File: config.mk
export PLATFORM = ihp-sg13g2
export DESIGN_NAME = pitch_freq_module
export DESIGN_NICKNAME = d
export VERILOG_FILES = /design/src/rtl/pitch_freq_module.sv
export SDC_FILE = /design/constraint.sdc
export NUM_CORES = 1
export LEC_CHECK = 0
export BUFFER_PORTS_ARGS = -buffer_cell sg13g2_buf_1
export CORE_MARGIN = 17
export CORE_UTILIZATION = 60
export DETAILED_ROUTE_END_ITERATION = 6
export MAX_ROUTING_LAYER = Metal4
export PLACE_DENSITY_LB_ADDON = 0.12
export SLEW_MARGIN = 10
export SYNTH_ARGS = -nofsm -noshare
export SYNTH_HDL_FRONTEND = slang
export SYNTH_SLANG_ARGS = --single-unit
File: constraint.sdc
create_clock -name clk -period 2.8 [get_ports clk]
set_clock_uncertainty 0.15 [all_clocks]
set_input_delay 0.42 -clock clk [delete_from_list [all_inputs] [get_ports clk]]
set_output_delay 0.42 -clock clk [all_outputs]
set_load 0.03 [all_outputs]
File: src/rtl/pitch_freq_module.sv
// Pitch-to-frequency converter. It takes min_tau lag results and rejects lags
// outside [MIN_TAU, MAX_TAU]. Valid lags are median-of-3 filtered. The filtered
// lag is turned into a rounded frequency (SAMPLE_RATE + m/2) / m by a serial
// restoring divider. Each new freq/voiced value is marked by a one-cycle strobe.
module pitch_freq_module #(
   parameter int TAU_WIDTH   = 8,
   parameter int MIN_TAU     = 2,
   parameter int MAX_TAU     = 40,
   parameter int SAMPLE_RATE = 20000,
   parameter int FREQ_WIDTH  = 16,
   parameter int HOLD_COUNT  = 3
) (
   input  logic                  clk,
   input  logic                  reset,
   input  logic                  tau_valid,
   input  logic [TAU_WIDTH-1:0]  tau,
   output logic [FREQ_WIDTH-1:0] freq,
   output logic                  freq_valid,
   output logic                  voiced,
   output logic                  busy,
   output logic                  overrun
);

   localparam int MW = (HOLD_COUNT < 2) ? 1 : $clog2(HOLD_COUNT + 1);
   localparam int CW = (FREQ_WIDTH < 2) ? 1 : $clog2(FREQ_WIDTH);
   localparam logic [CW-1:0]        LAST_BIT = CW'(FREQ_WIDTH - 1);
   localparam logic [MW-1:0]        HOLD     = MW'(HOLD_COUNT);
   localparam logic [TAU_WIDTH-1:0] LO_TAU   = TAU_WIDTH'(MIN_TAU);
   localparam logic [TAU_WIDTH-1:0] HI_TAU   = TAU_WIDTH'(MAX_TAU);

   typedef enum logic [1:0] {IDLE, FILTER, DIVIDE, DONE} state_t;

   state_t                state;
   logic [TAU_WIDTH-1:0]  tau_r;
   logic [TAU_WIDTH-1:0]  h0, h1;    // h0 newest; only two old entries feed the median
   logic [1:0]            hcnt;
   logic [MW-1:0]         miss;
   logic [FREQ_WIDTH-1:0] dvd, dvs, quo;
   logic [FREQ_WIDTH:0]   rem;
   logic [CW-1:0]         cnt;

   logic                  in_range;
   logic [TAU_WIDTH-1:0]  lo, hi, hi_c, med, m;
   logic [MW-1:0]         miss_inc;
   logic [FREQ_WIDTH:0]   rem_sh, rem_nx;
   logic                  fits;

   // Lag classification, median selection and one restoring-divide step
   always_comb begin
      in_range = (tau_r >= LO_TAU) && (tau_r <= HI_TAU);
      lo       = (tau_r < h0) ? tau_r : h0;
      hi       = (tau_r < h0) ? h0 : tau_r;
      hi_c     = (hi < h1) ? hi : h1;
      med      = (lo > hi_c) ? lo : hi_c;
      // With two entries already held, the new one completes a full window
      m        = (hcnt >= 2'd2) ? med : tau_r;
      miss_inc = (miss == HOLD) ? miss : miss + 1'b1;
      rem_sh   = {rem[FREQ_WIDTH-1:0], dvd[FREQ_WIDTH-1]};
      fits     = (rem_sh >= {1'b0, dvs});
      rem_nx   = fits ? (rem_sh - {1'b0, dvs}) : rem_sh;
   end

   assign busy = (state != IDLE);

   // Control FSM, filter history, divider datapath and registered outputs
   always_ff @(posedge clk or negedge reset) begin
      if (!reset) begin
         state      <= IDLE;
         tau_r      <= '0;
         h0         <= '0;
         h1         <= '0;
         hcnt       <= '0;
         miss       <= '0;
         dvd        <= '0;
         dvs        <= '0;
         quo        <= '0;
         rem        <= '0;
         cnt        <= '0;
         freq       <= '0;
         freq_valid <= 1'b0;
         voiced     <= 1'b0;
         overrun    <= 1'b0;
      end else begin
         freq_valid <= (state == DONE);
         overrun    <= tau_valid && (state != IDLE);
         case (state)
            IDLE: begin
               if (tau_valid) begin
                  tau_r <= tau;
                  state <= FILTER;
               end
            end
            FILTER: begin
               if (in_range) begin
                  h0   <= tau_r;
                  h1   <= h0;
                  hcnt <= (hcnt == 2'd3) ? hcnt : hcnt + 2'd1;
                  miss <= '0;
                  dvd  <= FREQ_WIDTH'(SAMPLE_RATE) + FREQ_WIDTH'(m >> 1);
                  dvs  <= FREQ_WIDTH'(m);
                  rem  <= '0;
                  quo  <= '0;
                  cnt  <= '0;
                  state <= DIVIDE;
               end else begin
                  miss <= miss_inc;
                  if (miss_inc == HOLD) begin
                     freq   <= '0;
                     voiced <= 1'b0;
                     hcnt   <= '0;
                     h0     <= '0;
                     h1     <= '0;
                  end
                  state <= DONE;
               end
            end
            DIVIDE: begin
               rem <= rem_nx;
               dvd <= dvd << 1;
               quo <= {quo[FREQ_WIDTH-2:0], fits};
               cnt <= cnt + 1'b1;
               if (cnt == LAST_BIT) begin
                  freq   <= {quo[FREQ_WIDTH-2:0], fits};
                  voiced <= 1'b1;
                  state  <= DONE;
               end
            end
            DONE: state <= IDLE;
            default: state <= IDLE;
         endcase
      end
   end

endmodule
# After elaboration in Yosys (flattened, before gate mapping)
# Index checks and enable logic that the tools add are counted.
dict set report classes {
  addsub 5
  n_lt_le_gt_ge 7
  n_eq_ne 13
  n_mux 34
  reduce_logical 13
}
# op count
set op_table {}
lappend op_table {{$mux W16} 6}
lappend op_table {{$pmux W16 S2} 3}
lappend op_table {{$mux W8} 8}
lappend op_table {{$pmux W15 S2} 1}
lappend op_table {{$ge A17 B8 Y1} 1}
lappend op_table {{$add A15 B7 Y16 const A} 1}
lappend op_table {{$lt A8 B8 Y1} 2}
lappend op_table {{$sub A16 B8 Y16} 1}
lappend op_table {{$mux W15} 1}
lappend op_table {{$mux W2} 7}
lappend op_table {{$ne A2 B2 Y1 const B} 6}
lappend op_table {{$eq A2 B2 Y1 const B} 5}
lappend op_table {{$reduce_and A2 Y1} 5}
lappend op_table {{$ge A8 B2 Y1 const B} 1}
lappend op_table {{$gt A8 B8 Y1} 1}
lappend op_table {{$le A8 B6 Y1 const B} 1}
lappend op_table {{$pmux W2 S4} 1}
lappend op_table {{$pmux W4 S2} 1}
lappend op_table {{$reduce_bool A2 Y1} 3}
lappend op_table {{$add A2 B1 Y2 const B} 2}
lappend op_table {{$add A4 B1 Y4 const B} 1}
lappend op_table {{$eq A4 B4 Y1 const B} 1}
lappend op_table {{$mux W1} 4}
lappend op_table {{$mux W4} 1}
lappend op_table {{7 further kinds} 8}
dict set report totals {
  register_bits 108
  in_bits 11
  output_inout_bits 20
  elab_cells 87
}

# Logic depth before layout (Yosys ltp)
# Gate-level depths: netlist of the first run.
dict set report depth {
  depth_word 10
  ltp_mapped 17
  ltp_nobuf 13
}

# Worst setup path before layout of the first run
# Ideal clock, no wire load.
dict set report synth_path {
  kind {reg2reg}
  startpoint {register h0[0]}
  endpoint {register dvd[0]}
  setup_ns 0.119
  t_arrival_ns 2.149
  required_ns 2.531
  slack_ns 0.382
  path_stages_with_launch 16
  path_buffers 2
  period_less_slack_ns 2.418
  cell_sequence {dfrbpq_1 buf_8 nor2b_2 a221oi_1 buf_2 nor4_2 o21ai_1 a221oi_1 nand4_1 nand2_1 mux2_1 nor4_2 a21oi_2 mux2_1 a21oi_2 a21o_1}
}
dict set report synth_between {
  elab_chain_len 10
  word_cells_on_any_way 11
  cone_classes {add/sub: 1; order compare: 3; mux: 7}
}
# element line
set synth_lines {}
lappend synth_lines {{start: declaration} 35} ;# logic [TAU_WIDTH-1:0] h0, h1;
lappend synth_lines {{start signal: assignment} 95} ;# h0 <= tau_r;
lappend synth_lines {{$lt A8 B8 Y1} {51, 52}}
lappend synth_lines {{$mux W8} 52} ;# hi = (tau_r < h0) ? h0 : tau_r;
lappend synth_lines {{$lt A8 B8 Y1} 53} ;# hi_c = (hi < h1) ? hi : h1;
lappend synth_lines {{$mux W8} 53}
lappend synth_lines {{$gt A8 B8 Y1} 54} ;# med = (lo > hi_c) ? lo : hi_c;
lappend synth_lines {{$mux W8 *} 54}
lappend synth_lines {{$mux W8 *} 56} ;# m = (hcnt >= 2'd2) ? med : tau_r;
lappend synth_lines {{$add A15 B7 Y16 *} 99} ;# dvd <= FREQ_WIDTH'(SAMPLE_RATE) + FREQ_WIDTH'(m >> 1);
lappend synth_lines {{$mux W16 *} 94} ;# if (in_range) begin
lappend synth_lines {{$pmux W16 S2 *} 86} ;# case (state)
lappend synth_lines {{end signal: assignment} 99}
lappend synth_lines {{end signal: assignment} 119} ;# dvd <= dvd << 1;
lappend synth_lines {{end: declaration} 38} ;# logic [FREQ_WIDTH-1:0] dvd, dvs, quo;
# Mark *: on every way between the ends. The rest lies on a longest branch, timed or not. The select of a mux whose other input is x is not followed.
# A chain may end at the register's enable or synchronous reset.

# Worst setup path in the final report of the first run
dict set report layout_path {
  startpoint {register tau_r[2]}
  endpoint {register dvd[3]}
}
dict set report layout_between {
  elab_chain_len 10
  word_cells_on_any_way 16
  cone_classes {add/sub: 1; order compare: 5; eq/ne: 1; mux: 7; reduce/logical: 2}
}
# element line
set layout_lines {}
lappend layout_lines {{start: declaration} 34} ;# logic [TAU_WIDTH-1:0] tau_r;
lappend layout_lines {{start signal: assignment} 89} ;# tau_r <= tau;
lappend layout_lines {{$lt A8 B8 Y1} {51, 52}}
lappend layout_lines {{$mux W8} 52}
lappend layout_lines {{$lt A8 B8 Y1} 53}
lappend layout_lines {{$mux W8} 53}
lappend layout_lines {{$gt A8 B8 Y1} 54}
lappend layout_lines {{$mux W8} 54}
lappend layout_lines {{$mux W8} 56}
lappend layout_lines {{$add A15 B7 Y16} 99}
lappend layout_lines {{$mux W16} 94}
lappend layout_lines {{$pmux W16 S2} 86}
# Several ways; a longest one is shown, not always the timed one. The select of a mux whose other input is x is not followed.

==> results.md, run 1 <==
* Status: finished with violations
* Failing checks: fanout limit
* Fin crit share at 96.96%
* DP Area at 0.01064 mm2
* Hold Slack at 0.1085 ns
* Vias in the first global route at 4810
* Synth Register Bits at 104
* Ys flop type: dfrbpq_1
* YS warnings at 1
* Vias at 4944
* Gate Count Post-Synth at 656
* Setup TNS at 0 ns
* Global-route wire length before repair at 29.22 mm
* Gp weighted congestion at 0.6270
* Clk buf depth at 2
* Setup WS pre-CTS at 0.08173 ns
* Synth Area per Inst at 15.76 um2
* Commonest non-fill, non-tap cell in the layout: buf_1
* Post-route ant nets at 0
* # Max-Cap Violations at 0
* Netlist cell types at 36
* Final WS setup at 0.08504 ns
* Syn Std Cell Area at 0.01034 mm2
* VDD IR-drop max at 0.005997 V
* H-tree depth at 4
* Sequential cell area at 0.005100 mm2
* Overall Global Routing Usage at 12.63%
* Worst R2R End: dvd[3]$_DFFE_PN0P_
* Pwr per Cell Area at 563.3 mW/mm2
* Crit Path Max Fanout at 8
* Ratio of cells with drive above 1 in the final layout at 6.755%
* Initial core utilization at 61.60%
* Unrepaired setup endpoints after global routing: yes
* Grt total ovfl at 0
* Worst path arrival time at 2.78 ns
* Core area at 0.01678 mm2
* Setup violators final at 0
* Critical Path RT at 2.87 ns
* Syn_nets at 667
* Top cells by area, synth: dfrbpq_1, o21ai_1, nand3_1, nand2_1, inv_1
* Root Driver: buf_4
* Final hold vios at 0
* Min-Delay Path Depth at 2
* Post-route cell area at 0.01130 mm2
* Worst-path clk slew at 0.04 ns
* TritonCTS clock tree: built
* Fillers at 827
* Die X at 165.3 um
* Total CTS buffers at 17
* Buffers on Ports at 30
* Layout Area Growth over Synthesis at 9.303%
* Clock sinks at 104
* Hold Crit Class: input port to register
* Multi-input logic area at 0.004494 mm2
* Post-synth top area share at 49.29%
* CTS hold repair buffers at 0
* Pleak at 400.6 nW
* Vias per inst at 6.548
* Post-route DRC at 0
* Taps Inserted at 0
* Hold EP: overrun$_DFF_PN0_
* I/O pins at 31
* Critical path type: register to register
* Total wire length at 18.19 mm
* Clock Latency Late Sink at 0.34 ns
* R2R depth at 16
* FF-to-FF Start: tau_r[2]$_DFFE_PN0P_
* Register area share after synthesis at 49.29%
* Antenna Cells at 0
* Iteration-0 DRC count of the detailed router at 371
* Post-layout nets at 760
* Initial antenna violation count at 0
* Max Clock Freq at 368.3 MHz
* Worst relative slew slack at 83.93%
* Fin util at 67.33%
* Hold_sp: tau_valid
* R2R setup slack at 0.09 ns
* Max-fanout violation count at 1
* Die area at 0.02731 mm2
* Worst setup EP type: register
* Final slew viol count at 0
* Die height at 165.3 um
* Least-Margin Pin Slew at 0.4030 ns
* DRT Pass-1 Iters at 7
* Pin count of the biggest net entering global routing at 17
* CP startpoint kind: register
* Rows at 34
* Period minus WS final at 2.715 ns
* Drt wl/cell at 24.10 um
* HPWL Detailed at 13.29 mm
* Commonest non-fill, non-tap cells in the layout: buf_1, dfrbpq_1, o21ai_1, inv_1, nand2_1
* Yosys top cell by area: dfrbpq_1
## worst max path at each step
stage | startpoint | endpoint | slack, ns | cells after the start
final | tau_r[2]$_DFFE_PN0P_ | dvd[3]$_DFFE_PN0P_ | 0.09 | 16
after global routing | tau_r[2]$_DFFE_PN0P_ | dvd[3]$_DFFE_PN0P_ | -0.12 | 16
after CTS | tau_r[2]$_DFFE_PN0P_ | dvd[3]$_DFFE_PN0P_ | 0.04 | 14
after detailed placement | tau_r[1]$_DFFE_PN0P_ | dvd[3]$_DFFE_PN0P_ | 0.08 | 14
after global placement | tau_r[2]$_DFFE_PN0P_ | dvd[3]$_DFFE_PN0P_ | 0.23 | 14
after floorplan | h0[0]$_DFFE_PN0P_ | dvd[0]$_DFFE_PN0P_ | 0.38 | 15
## worst max-delay path, cell delays in order (launching register included)
cell      delay (ns)
dfrbpq_1        0.26
inv_2           0.08
a221oi_1        0.23
buf_2           0.15
nor4_2          0.07
buf_1           0.09
o21ai_1         0.13
o21ai_1         0.10
a221oi_1        0.25
nand2_1         0.16
buf_1           0.11
o21ai_1         0.11
o21ai_1         0.12
a21oi_2         0.18
o21ai_1         0.10
a221oi_1        0.20
nand2b_1        0.12
## cell families after synthesis
kind of cell,count (synthesis),share of synthesized area [%]
buffers and inverters,111,7.373
and+or+nand+nor,233,20.56
AOI/OAI and AO/OA,165,16.11
xor gates and xnor gates,25,3.511
DFF,104,49.29
muxes,18,3.160
## state kept, by name, indices dropped and copies added, names as in the netlist, 2 cells and up
| name | flops |
|---|---|
| cnt | 4 |
| dvd | 16 |
| dvs | 8 |
| freq | 16 |
| h0 | 6 |
| h1 | 6 |
| hcnt | 2 |
| miss | 2 |
| quo | 15 |
| rem | 16 |
| state | 2 |
| tau_r | 8 |
## cells in the mapped netlist, types with 4 or more instances
cell / count
dfrbpq_1: 104
buf_2: 9
mux2_1: 18
xor2_1: 4
inv_1: 62
a21oi_1: 27
and3_1: 5
nand2_1: 54
nor4_2: 4
buf_4: 5
nand3_1: 52
nand2b_1: 20
and2_1: 9
or2_1: 4
nor3_1: 15
or4_1: 4
nor2_1: 32
buf_1: 34
o21ai_1: 85
a21o_1: 16
nor2b_1: 12
xnor2_1: 21
a221oi_1: 9
nand4_1: 7
a22oi_1: 25
## layout make-up
type | instances | area share [%]
Multi-Input combinational cell | 441 | 39.78
Inverter | 62 | 3.019
Sequential cell | 104 | 45.14
Clock buffer | 17 | 3.469
Clock inverter | 8 | 0.3854
Timing Repair Buffer | 123 | 8.206
## layer usage
| metal | routed length [um] | vias to the layer above | global-route usage, % |
|---|---|---|---|
| Metal1 | - | 2512 | - |
| Metal2 | 9547 | 2263 | 23.62 |
| Metal3 | 7698 | 169 | 13.67 |
| Metal4 | 948 | 0 | 0.2866 |
| Metal5 | 0 | - | - |
## where the power goes
part / internal (mW) / total, mW / switching, mW
Clock: 0.440 / 0.802 / 0.362
Combinational: 0.998 / 2.44 / 1.44
Sequential: 2.82 / 3.12 / 0.302
Total: 4.26 / 6.36 / 2.10
## metrics by stage
stage	std cells	total power [mW]
CTS	731	6.243
global placement	706	5.353
detailed placement	706	5.425
floorplan	656	4.905
global route	755	6.759
finish	755	6.364
## repair_timing
action	in CTS	in global routing
setup buffers	0	24
setup endpoints to repair	0	17
gates resized for setup	0	11
Note: power is estimated with default switching activity, not from simulation.
==> inputs of run 2 (changes only) <==
MAX_ROUTING_LAYER = default   (was Metal4)
==> run 2 against run 1 <==
Compared with the run above:
- the flow still finishes with violations (fanout limit)
- utilization grew 0.13 points
- worst hold slack gained 0.0051 ns
- combinational power about the same
- flip-flop and latch count stayed put
- sequential power hardly changed
- largest power group unchanged
- power about the same
==> results.md, run 2 (same netlist as run 1, synthesis figures left out) <==
* Status: finished with violations
* Failing checks: fanout limit
* CP Capture Point: dvd[3]$_DFFE_PN0P_
* Grt total ovfl at 0
* Layout Area Growth over Synthesis at 9.513%
* TritonCTS clock tree: built
* Global-route wire length before repair at 29.20 mm
* Final slew viol count at 0
* R2R depth at 16
* R2R setup slack at 0.07 ns
* Root Driver: buf_4
* Vias per inst at 6.503
* Pleak at 399.8 nW
* CP startpoint kind: register
* Worst path arrival time at 2.79 ns
* Overall Global Routing Usage at 9.108%
* Ratio of cells with drive above 1 in the final layout at 6.983%
* Gp weighted congestion at 0.4878
* Post-route DRC at 0
* Fin crit share at 97.36%
* Final cell count without fillers at 759
* Post-layout nets at 764
* Taps Inserted at 0
* Total CTS buffers at 17
* Max-fanout violation count at 1
* Core area at 0.01678 mm2
* CTS hold repair buffers at 0
* Post-route cell area at 0.01132 mm2
* Post-route ant nets at 0
* Buffers on Ports at 30
* Pin count of the biggest net entering global routing at 17
* Die X at 165.3 um
* Critical Path RT at 2.86 ns
* Hold Crit Class: input port to register
* # placed instances at 706
* Total wire length at 18.29 mm
* # Max-Cap Violations at 0
* Largest regs: dvd (16), freq (16), rem (16)
* DRT Pass-1 Iters at 5
* Clock sinks at 104
* Antenna Cells at 0
* Die area at 0.02731 mm2
* Rows at 34
* Initial core utilization at 61.60%
* DP Area at 0.01064 mm2
* Commonest non-fill, non-tap cells in the layout: buf_1, dfrbpq_1, o21ai_1, inv_1, nand2_1
* Fin util at 67.46%
* Setup violators final at 0
* Critical path launch point: h0[5]$_DFFE_PN0P_
* VDD IR-drop max at 0.006607 V
* Iteration-0 DRC count of the detailed router at 338
* Period minus WS final at 2.726 ns
* Setup WS pre-CTS at 0.08173 ns
* Worst R2R End: dvd[3]$_DFFE_PN0P_
* Tot Pwr at 6.367 mW
* Max Clock Freq at 366.8 MHz
* Worst-path clk slew at 0.04 ns
* HPWL Detailed at 13.29 mm
* Least-Margin Pin Slew at 0.3634 ns
* FF-to-FF Start: h0[5]$_DFFE_PN0P_
* Final WS setup at 0.07397 ns
* Vias at 4936
* Hold Slack at 0.1136 ns
* Die height at 165.3 um
* Commonest non-fill, non-tap cell in the layout: buf_1
* I/O pins at 31
* Clock Latency Late Sink at 0.33 ns
* Critical path type: register to register
* Worst relative slew slack at 85.51%
* Clk buf depth at 2
* Crit Path Max Fanout at 8
* Drt wl/cell at 24.09 um
* Final hold vios at 0
* Setup TNS at 0 ns
* H-tree depth at 4
* Vias in the first global route at 4772
* Initial antenna violation count at 0
* Worst setup EP type: register
* Pwr per Cell Area at 562.5 mW/mm2
## run 2: cell types whose count changed in the layout (fill, tap and decap cells not counted)
cell / previous run / this run
buf_1: 112 / 117
buf_8: 17 / 16
dfrbpq_1: 101 / 99
dfrbpq_2: 3 / 5
nand2b_1: 20 / 19
nand2b_2: 1 / 2
## run 2: worst max-delay path, cell delays in order (launching register included)
cell and delay, ns:
dfrbpq_2 0.20, nand2b_1 0.09, nand3_1 0.17, buf_1 0.12, or4_1 0.24, buf_1 0.11, nand3_1 0.05, nand4_1 0.16
a221oi_1 0.20, buf_2 0.16, and4_1 0.18, nor4_2 0.05, nor4_2 0.15, a21oi_2 0.16, a21o_1 0.15, a221oi_1 0.14
nand2b_1 0.12
## run 2: repair_timing
| action | CTS | global route |
|---|---|---|
| setup buffers | 0 | 30 |
| hold endpoints to repair | 0 | 0 |
| gates resized for setup | 0 | 14 |
| setup endpoints to repair | 0 | 17 |
## run 2: layout make-up
| type | count | area, um2 |
|---|---|---|
| Clock buffer | 17 | 391.9 |
| Sequential cell | 104 | 5104 |
| Clock inverter | 8 | 43.55 |
| Timing Repair Buffer | 127 | 939.9 |
| Inverter | 62 | 341.1 |
| Multi-Input combinational cell | 441 | 4500 |
| Fill cell | 823 | 5460 |
## run 2: worst min path at each step
stage                   startpoint             endpoint  cells after the start
5_1_grt                  tau_valid    overrun$_DFF_PN0_                      2
2_1_floorplan  hcnt[0]$_DFFE_PN0P_  hcnt[0]$_DFFE_PN0P_                      1
6_report                 tau_valid    overrun$_DFF_PN0_                      2
3_3_place_gp   freq[0]$_DFFE_PN0P_  freq[0]$_DFFE_PN0P_                      2
3_5_place_dp     h1[2]$_DFFE_PN0P_    h1[2]$_DFFE_PN0P_                      2
4_1_cts                  tau_valid    overrun$_DFF_PN0_                      2
## run 2: power breakdown
group	internal (mW)	switching [mW]
clock	0.439	0.359
combinational	0.995	1.45
sequential	2.82	0.301
## run 2: routing by layer
metal / up-vias / routed length [um] / track usage [%]
Metal1: 2516 / - / -
Metal2: 2275 / 9723 / 23.70
Metal3: 139 / 7672 / 13.62
Metal4: 6 / 860 / 0.2866
Metal5: - / 32 / 0
==> inputs of run 3 (changes only) <==
SETUP_SLACK_MARGIN = 0.4   (was default)
==> run 3 against run 2 <==
Compared with the run above:
- the flow still finishes with violations (fanout limit)
- flip-flop and latch count did not move
- setup slack better by 0.077 ns
- worst hold slack got worse by 0.0011 ns
- count of clock-buffer cells in the layout is the same
- critical path type unchanged
- largest cell class unchanged
- highest routed layer unchanged
==> results.md, run 3 (same netlist as run 1, synthesis figures left out) <==
* Status: finished with violations
* Failing checks: fanout limit
* TritonCTS clock tree: built
* Worst R2R End: dvd[3]$_DFFE_PN0P_
* Max-fanout violation count at 1
* Root Driver: buf_4
* Layout Area Growth over Synthesis at 12.15%
* Commonest non-fill, non-tap cells in the layout: buf_1, dfrbpq_1, o21ai_1, inv_1
* Worst path arrival time at 2.71 ns
* I/O pins at 31
* Max Clock Freq at 377.4 MHz
* Critical path type: register to register
* WL Metal2 at 9.755 mm
* CTS hold repair buffers at 0
* Crit Path Max Fanout at 8
* Hold_sp: tau_valid
* FF-to-FF Start: h0[0]$_DFFE_PN0P_
* Initial core utilization at 61.60%
* H-tree depth at 4
* DR WL Metal3 at 7.783 mm
* Pleak at 390.2 nW
* Largest regs: dvd (16), freq (16), rem (16)
* VDD IR-drop max at 0.005380 V
* Post-route cell area at 0.01159 mm2
* Hold EP: overrun$_DFF_PN0_
* Worst Path Buf+Inv at 3
* Overall Global Routing Usage at 9.466%
* CP Cell Sequence: nor2b_2 -> a221oi_1 -> buf_2 -> or4_1 -> buf_2 -> a21oi_2 -> a221oi_1 -> a221oi_1 -> buf_2 -> a21o_1 -> nand3_1 -> o21ai_1 -> a21oi_2 -> a21o_1 -> a221oi_1 -> nand2b_1
* Die height at 165.3 um
* Gp weighted congestion at 0.5075
* R2R depth at 16
* Fillers at 779
* Clk buf depth at 2
* Core area at 0.01678 mm2
* Die X at 165.3 um
* Pin count of the biggest net entering global routing at 17
* Commonest non-fill, non-tap cell in the layout: buf_1
* Ratio of cells with drive above 1 in the final layout at 10.00%
* Clock sinks at 104
* Vias in the first global route at 4916
* Unrepaired setup endpoints after global routing: yes
* Iteration-0 DRC count of the detailed router at 392
* Worst stage delay on the critical path at 0.26 ns
* Clock Latency Late Sink at 0.34 ns
* # Max-Cap Violations at 0
* Setup violators final at 0
* Setup WS pre-CTS at -0.04598 ns
* DRT Pass-1 Iters at 4
* HPWL Detailed at 13.44 mm
* Drt wl/cell at 24.05 um
* Vias at 5087
* Worst-path clk slew at 0.04 ns
* Min-Delay Path Depth at 2
* DP Area at 0.01060 mm2
* CP dominant cell by count: a221oi_1
* Slowest-stage cell, CP: a221oi_1
* Worst setup EP type: register
* Final WS setup at 0.1506 ns
* Least-Margin Pin Slew at 0.3332 ns
* Antenna Cells at 0
* R2R setup slack at 0.15 ns
* Total CTS buffers at 17
* Total wire length at 18.76 mm
* CP delay by family, top: compound AO/OA/AOI/OAI gates
* Post-layout nets at 785
* Period minus WS final at 2.649 ns
* Critical Path RT at 2.86 ns
* Post-route ant nets at 0
* Vias per inst at 6.522
* CP startpoint kind: register
* Worst relative slew slack at 86.71%
* Rows at 34
* Final hold vios at 0
* Buffers on Ports at 30
* Initial antenna violation count at 0
* Grt total ovfl at 0
* Final slew viol count at 0
* Post-route DRC at 0
* Fin crit share at 94.62%
* Metal4 WL at 1.208 mm
* Die area at 0.02731 mm2
* Taps Inserted at 0
* Tot Pwr at 6.551 mW
* Hold Crit Class: input port to register
* Pwr per Cell Area at 565.1 mW/mm2
* Global-route wire length before repair at 30.35 mm
[run 3: changes by cell type in the layout (fill, tap and decap cells not counted), moves of 2 or more]
cell      change
nand2_1       -2
dfrbpq_1      -6
buf_8         +2
a21oi_1       -4
nor2b_2       +4
buf_1        +14
dfrbpq_2      +6
buf_2         +2
buf_4         +3
a21oi_2       +4
nor2b_1       -4
nand2_2       +2
[run 3: timing repair]
item,in CTS,in global routing
setup endpoints to repair,21,37
resized for setup,29,14
setup buffers,32,21
pin swaps,24,18
[run 3: per-stage QoR]
step	TNS, ns	cells	hold WS (ns)	util, %
3_3_place_gp	0	702	0.1199	63.19
3_5_place_dp	-0.1542	702	0.1341	63.19
6_report	0	780	0.1124	69.09
2_1_floorplan	0	656	0.1076	-
4_1_cts	0	759	0.09706	67.80
5_1_grt	0	780	0.07565	69.09
[run 3: how the worst max path moves through the flow]
stage	start	end	slack (ns)	cells past startpoint
global route	h0[0]$_DFFE_PN0P_	dvs[2]$_DFFE_PN0P_	0.01	18
finish	h0[0]$_DFFE_PN0P_	dvd[3]$_DFFE_PN0P_	0.15	16
floorplan	h0[0]$_DFFE_PN0P_	dvd[0]$_DFFE_PN0P_	0.41	15
detailed placement	tau_r[1]$_DFFE_PN0P_	dvs[0]$_DFFE_PN0P_	-0.05	15
CTS	tau_r[7]$_DFFE_PN0P_	dvs[1]$_DFFE_PN0P_	0.31	16
global placement	tau_r[6]$_DFFE_PN0P_	dvs[1]$_DFFE_PN0P_	0.15	14
[run 3: area by class of cell]
type,instances,area (um2),area share (%)
Clock buffer,17,391.9,3.381
Sequential cell,104,5115,44.12
Multi-Input combinational cell,441,4547,39.22
Clock inverter,8,43.55,0.3756
Inverter,62,344.7,2.974
Timing Repair Buffer,148,1150,9.923
[run 3: metal layers]
| metal | global-route usage [%] | vias up | share of wire [%] |
|---|---|---|---|
| Metal2 | 24.88 | 2329 | 52 |
| Metal3 | 13.82 | 186 | 41 |
| Metal5 | 0 | - | 0.064 |
| Metal1 | - | 2568 | - |
| Metal4 | 0.4889 | 4 | 6.4 |
[run 3: report_power, final]
part	internal [mW]	total (mW)	switching, mW
logic	1.11	2.62	1.51
clock network	0.440	0.795	0.355
registers	2.83	3.14	0.305
